### config.mk
export PLATFORM = asap7
export DESIGN_NAME = detector_share_arbiter
export DESIGN_NICKNAME = d
export VERILOG_FILES = /design/src/rtl/detector_share_arbiter.sv
export SDC_FILE = /design/constraint.sdc
export NUM_CORES = 1
export LEC_CHECK = 0
export ABC_AREA = 1
export BUFFER_PORTS_ARGS = -buffer_cell BUFx2_ASAP7_75t_R
export CAP_MARGIN = 40
export CORE_ASPECT_RATIO = 0.6
export CORE_MARGIN = 2.5
export CORE_UTILIZATION = 60
export CORNER = TC
export DETAILED_ROUTE_END_ITERATION = 10
export PLACE_DENSITY = 0.8
export SLEW_MARGIN = 25
export SYNTH_ARGS = -nofsm -noshare
export SYNTH_HDL_FRONTEND = slang
export SYNTH_SLANG_ARGS = --single-unit
### constraint.sdc
# times in ps, capacitances in fF
create_clock -name clk -period 570 [get_ports clk]
set_input_delay 57 -clock clk [delete_from_list [all_inputs] [get_ports clk]]
set_output_delay 57 -clock clk [all_outputs]
set_load 2 [all_outputs]
### src/rtl/detector_share_arbiter.sv
// detector_share_arbiter
//   Four serial channels share one 1011 sequence detector (overlapping
//   matches allowed). A round-robin arbiter picks one requesting channel per
//   cycle. The single next-state function then advances that channel's saved
//   state. A detection produces a registered one-cycle hit pulse, and hit_id
//   reports the channel that caused it.
//
//   Optional feature macro: DETECT_CNT_EN
//     When it is defined, the block adds an 8-bit saturating detection
//     counter on port hit_cnt.
//
//   Per-channel detector states:
//     state | meaning
//     S0    | idle, no useful prefix seen
//     S1    | seen "1"
//     S2    | seen "10"
//     S3    | seen "101"
//     S4    | seen "1011" (detected); w[k] is high while here
//   Encodings 101..111 are unreachable. A granted channel in one of them
//   recovers to S0.

module detector_share_arbiter (
  input  logic       clk,
  input  logic       rst,
  input  logic [3:0] req,
  input  logic [3:0] j,
  output logic [3:0] gnt,
  output logic [3:0] w,
  output logic       hit,
  output logic [1:0] hit_id
`ifdef DETECT_CNT_EN
  ,
  output logic [7:0] hit_cnt
`endif
);

  typedef enum logic [2:0] {
    S0 = 3'b000,
    S1 = 3'b001,
    S2 = 3'b010,
    S3 = 3'b011,
    S4 = 3'b100
  } state_t;

  // The state is stored as raw bits, so the unused encodings stay visible
  // to the recovery path.
  logic [2:0] st [4];
  logic [1:0] ptr;

  logic       gnt_any;
  logic [1:0] gnt_idx;
  logic [1:0] cand;
  logic [2:0] cur_st;
  logic       cur_j;
  logic [2:0] nxt_st;
  logic       detect;

  function automatic logic [2:0] next_state(input logic [2:0] s, input logic b);
    logic [2:0] n;
    n = S0;
    case (s)
      S0:      n = b ? S1 : S0;
      S1:      n = b ? S1 : S2;
      S2:      n = b ? S3 : S0;
      S3:      n = b ? S4 : S2;
      S4:      n = b ? S1 : S2;
      default: n = S0;
    endcase
    return n;
  endfunction

  // Round-robin search starting at ptr; the first requester found wins.
  always_comb begin
    gnt     = 4'b0000;
    gnt_any = 1'b0;
    gnt_idx = ptr;
    cand    = ptr;
    for (int i = 0; i < 4; i++) begin
      cand = 2'(ptr + 2'(i));
      if (!gnt_any && req[cand]) begin
        gnt_any = 1'b1;
        gnt_idx = cand;
      end
    end
    if (gnt_any) gnt[gnt_idx] = 1'b1;
  end

  // Shared next-state logic, fed only by the granted channel.
  always_comb begin
    cur_st = st[gnt_idx];
    cur_j  = j[gnt_idx];
    nxt_st = next_state(cur_st, cur_j);
    detect = gnt_any && (cur_st != S4) && (nxt_st == S4);
  end

  // Moore output: decode each channel's saved state.
  always_comb begin
    w = 4'b0000;
    for (int i = 0; i < 4; i++) begin
      w[i] = (st[i] == S4);
    end
  end

  // Update the granted channel's state, advance the pointer, and register the hit.
  always_ff @(posedge clk or negedge rst) begin
    if (!rst) begin
      for (int i = 0; i < 4; i++) begin
        st[i] <= S0;
      end
      ptr    <= 2'd0;
      hit    <= 1'b0;
      hit_id <= 2'd0;
    end else begin
      hit <= 1'b0;
      if (gnt_any) begin
        st[gnt_idx] <= nxt_st;
        ptr         <= gnt_idx + 2'd1;
        if (detect) begin
          hit    <= 1'b1;
          hit_id <= gnt_idx;
        end
      end
    end
  end

`ifdef DETECT_CNT_EN
  // Count the cycles in which hit is high; hold at 255 instead of wrapping.
  always_ff @(posedge clk or negedge rst) begin
    if (!rst) begin
      hit_cnt <= 8'd0;
    end else if (hit && (hit_cnt != 8'hFF)) begin
      hit_cnt <= hit_cnt + 8'd1;
    end
  end
`endif

endmodule

**Yosys cells after proc, flatten, opt, wreduce, memory -nomap -nowiden**

Index checks and enable logic that the tools add are counted.

- Register bits: 17
- Input bits: 10
- Output and inout bits: 11

- Add/subtract/negate cells: 4
- $lt $le $gt $ge: 8
- Equality and inequality tests: 10
- Multiplexer cells: 33
- Bitwise gates (word level): 1
- Reductions and logical operators: 13

Operators with widths:

| operator | count |
|---|---|
| 3-bit == test (second input constant) | 6 |
| 2-bit by 3-bit less-than comparator with 1-bit output (second input constant) | 5 |
| 1-bit 2-to-1 mux | 13 |
| 12-bit bitwise mux | 1 |
| 3-bit 2-to-1 mux | 4 |
| 3-bit case mux with 4 select lines | 1 |
| 1-bit binary-select mux with 2-bit select | 5 |
| 2-bit 2-to-1 mux | 5 |
| 1-bit logical AND | 7 |
| 3-bit binary-select mux with 2-bit select | 1 |
| 3-bit demux with 2-bit select | 1 |
| 3-bit by 2-bit == test with 1-bit output (second input constant) | 2 |
| 2-bit by 1-bit adder with 2-bit output (second input constant) | 2 |
| 2-bit adder (second input constant) | 2 |
| 4-bit 2-to-1 mux | 1 |
| 3-bit by 1-bit == test with 1-bit output (second input constant) | 1 |
| 3-bit >= comparator (second input constant) | 1 |
| 1-bit logical NOT | 3 |
| 3-bit logical NOT | 1 |
| 3-bit by 1-bit less-than comparator with 1-bit output (second input constant) | 1 |
| 3-bit != test (second input constant) | 1 |
| 2-bit inverter with 3-bit output | 1 |
| 1-bit demux with 2-bit select | 1 |
| 2-bit by 1-bit >= comparator with 1-bit output (second input constant) | 1 |
| other kinds (2) | 2 |

**Longest topological paths before layout**

- Word-level depth: 23
- Depth in mapped cells: 19
- Mapped depth without buffers: 17

**Worst setup path after synthesis**

OpenSTA, ideal clock, no wires.

- Kind: register -> register
- From: register ptr[0]
- To: register hit_id[0]
- Library setup time: 26.9 ps
- Arrival time: 395.6 ps
- Data required time: 543.1 ps
- Setup slack: 147.4 ps
- Stages on the path, launching flop included: 20
- Buffers on the path: 2
- Cells stage by stage: DFFASRHQNx1 -> BUFx6f -> INVx8 -> NAND2x1 -> AOI21x1 -> NOR2x2 -> INVx4 -> NOR2x2 -> NAND3x2 -> NOR2x2 -> INVx1 -> OAI21x1 -> BUFx4f -> OAI21x1 -> NAND2x1 -> NOR2x1 -> NAND2x2 -> INVx2 -> NAND2x1 -> OAI21x1

- Longest elaborated chain between the ends: 22

Ends and longest elaborated chain:

| what | line | source |
|---|---|---|
| start, declared | 48 | `logic [1:0] ptr;` |
| start signal, assigned | 117 | `ptr <= gnt_idx + 2'd1;` |
| branches (longest 22 deep; another with 2-bit by 1-bit adder with 2-bit output) | -- |  |
| end signal, assigned | 120 | `hit_id <= gnt_idx;` |
| end, declared | 30 | `output logic [1:0] hit_id` |

Several ways; the timed one is not identified. The select of a mux whose other input is x is not followed.
A chain may end at the register's enable or synchronous reset.

**Final worst setup path**

- From: register ptr[0]
- To: output gnt[1]

- Longest elaborated chain between the ends: 17

Ends and longest elaborated chain:

| what | line | source |
|---|---|---|
| branches (longest 16 deep; another with 2-bit by 3-bit less-than comparator with 1-bit output) | -- |  |
| 4-bit 2-to-1 mux (*) | 85 | `if (gnt_any) gnt[gnt_idx] = 1'b1;` |
| end, declared | 27 | `output logic [3:0] gnt,` |

Every way passes the cells marked *. The select of a mux whose other input is x is not followed.

==> flow_metrics.env <==
export IMPL_clockRootBuffer="BUFx2"
export IMPL_drt_initial_drc_count=55
export IMPL_final_cells=305
export IMPL_outcome="finished clean"
export IMPL_synth_top_cell_area_share_pct=22.3
export IMPL_crit_type="flip-flop to primary output"
export IMPL_syn_avg_cell_area_sq_um=0.126
export IMPL_cp_top_family="simple AND/OR/NAND/NOR gates"
export IMPL_drv_slew=0
export IMPL_fin_crit_ps=544
export IMPL_critPathMaxFanout=14
export IMPL_crit_top_cell="NAND2x2"
export IMPL_synth_seq_cells=17
export IMPL_wire_per_inst_um=1.83
export IMPL_end_kind="primary output"
export IMPL_max_freq_mhz=1840
export IMPL_clkSinkCount=17
export IMPL_drt_pass1_iter_count=2
export IMPL_drive_gt1_share_pct=26.2
export IMPL_setup_viol=0
export IMPL_ctsHoldBuffers=0
export IMPL_io_buffers=20
export IMPL_nFillCells=234
export IMPL_path_depth=11
export IMPL_slowest_stage="DFFASRHQNx1"
export IMPL_slowest_delay_ps=62
export IMPL_path_clk_slew_ps=35
export IMPL_worst_slew_pin_slew_ps=138
export IMPL_core_sq_um=45.7
export IMPL_grt_pass1_wl_um=909
export IMPL_vias_per_cell=6.62
export IMPL_die_h_um=10.4
export IMPL_start_kind="flip-flop"
export IMPL_ys_seq_area_share_pct=22.3
export IMPL_synthFlopType="DFFASRHQNx1"
export IMPL_synth_comb_area_leader="simple AND/OR/NAND/NOR gates"
export IMPL_syn_to_final_growth_pct=10.1
export IMPL_hpwlAfterDp_um=457
export IMPL_holdWs_ps=10.2
export IMPL_postSynthCellCount=229
export IMPL_synth_common_cells="OAI21x1, NOR2x1, INVx1"
export IMPL_synthArstFlopShare_pct=100
export IMPL_grt_usage_pct=4.71
export IMPL_routabilityCongestion=0.577
export IMPL_hold_viol=0
export IMPL_route_detailed_drc=0
export IMPL_rsz0062_at_grt="no"
export IMPL_grt_max_degree=18
export IMPL_drt_wl_total_um=557
export IMPL_cp_cell_sequence="BUFx3 -> XOR2x2 -> OAI21x1 -> NAND2x2 -> NAND3x2 -> NOR2x2 -> NAND2x2 -> NAND2x2 -> AND2x2 -> AND2x2 -> BUFx2"
export IMPL_cts_tree="done"
export IMPL_yosysMostFrequentCell="OAI21x1"
export IMPL_ys_types=28
export IMPL_worstPathArrival_ps=487
export IMPL_post_synth_and_or_nand_nor_area_fraction_pct=38.8
export IMPL_clk_latency_ps=48
export IMPL_gr_total_overflow=0
export IMPL_numCtsBuffers=3
export IMPL_start_util_pct=63.3
export IMPL_yosysWarnings=1
export IMPL_cp_required_ps=513
export IMPL_r2r_worst_path_cells=16
export IMPL_rows=19
export IMPL_synth_area_sq_um=28.9
export IMPL_drv_cap=0
export IMPL_fin_worst_skew_ps=4.38
export IMPL_slew_headroom_pct=56.9
export IMPL_ant_nets=0
export IMPL_ys_top_cells_by_area="DFFASRHQNx1, OAI21x1, AOI21x1"
export IMPL_synth_adder_area_share_pct=0
export IMPL_routed_via_count=2018
export IMPL_ctsHtreeMaxLevel=1
export IMPL_dieArea_sq_um=145
export IMPL_nets=278
export IMPL_diodes=0
export IMPL_cts_max_path_buffers=2
export IMPL_pin_count=21
export IMPL_synth_xor_xnor_area_share_pct=1.16
export IMPL_hold_class="input port to async pin"
export IMPL_yosys_area_top_type="DFFASRHQNx1"
export IMPL_synth_compound_area_share_pct=26.9
export IMPL_grt_pass1_vias=1789
export IMPL_fp_dieW_um=14.0
export IMPL_finalCritPeriodShare_pct=95.4
export IMPL_cp_num_buf_inv=2
export IMPL_finalSetupTns_ps=0
export IMPL_dp_cells=296
## sequential cells by signal (all words and copies together), names as in the netlist
name    flops
hit         1
hit_id      2
ptr         2
st         12
## through the flow
step	util, %	setup slack [ps]	cell area, sq um
detailed placement	67.8	55.7	31.0
CTS	68.4	5.30	31.3
global route	69.6	6.88	31.8
floorplan	-	147	29.6
global placement	67.4	56.0	30.8
finish	69.6	26.4	31.8
## metal layers
layer	vias up	track usage, %	routed length [um]
M2	1093	12.6	243
M6	0	0	0
M4	12	2.31	74
M7	-	0	0
M5	0	0.750	9
M3	121	7.45	231
M1	792	-	-
## cell families after synthesis
kind of cell,Yosys count
DFF,17
xor gates and xnor gates,2
buffers and inverters,41
and+or+nand+nor,99
AOI/OAI and AO/OA,69
other,1
## placed cells by master, fill, tap and decap left out, types with 2 or more instances in the layout
cell type / instances
OAI21x1: 33
NOR2x1: 28
INVx1: 25
AOI21x1: 24
NAND2x1: 23
BUFx2: 23
DFFASRHQNx1: 17
TIEHIx1: 17
NOR3x1: 10
AND2x2: 9
NAND2x2: 9
AO21x1: 9
NOR2x2: 7
AND3x1: 6
BUFx3: 5
INVx2: 4
NAND3x2: 3
NAND3x1: 3
BUFx6f: 3
INVx4: 2
OA21x2: 2
## path summary, 6_finish.rpt
| path | start | end | slack (ps) |
|---|---|---|---|
| setup reg to reg | ptr[0] | st[7] | 53 |
| hold reg to reg | hit_id[0] | hit_id[0] | 56 |
| min in group clk | hit_id[0] | hit_id[0] | 56 |
| hold / removal | rst | st[0] | 10 |
| setup / recovery | ptr[0] | gnt[1] | 26 |
| max in group asynchronous | rst | ptr[1] | 535 |
## timing repair
item,CTS,global route
gates resized for setup,0,0
hold endpoints to repair,0,0
setup endpoints to repair,0,4
setup buffers,0,5
## cell type report
| type | instances | area, sq um | area share, % |
|---|---|---|---|
| clock buffer | 3 | 0.219 | 0.687 |
| clock inverter | 1 | 0.0875 | 0.275 |
| inverter | 31 | 1.56 | 4.90 |
| multi-input combinational | 170 | 19.3 | 60.7 |
| sequential | 17 | 6.44 | 20.2 |
| tap | 38 | 1.11 | 3.48 |
| tie | 17 | 0.744 | 2.34 |
| timing repair buffer | 28 | 2.33 | 7.33 |
Power is left out: the tool's default activity adds up to more than one toggle a clock period on the data nets, which glitch-free logic cannot reach.
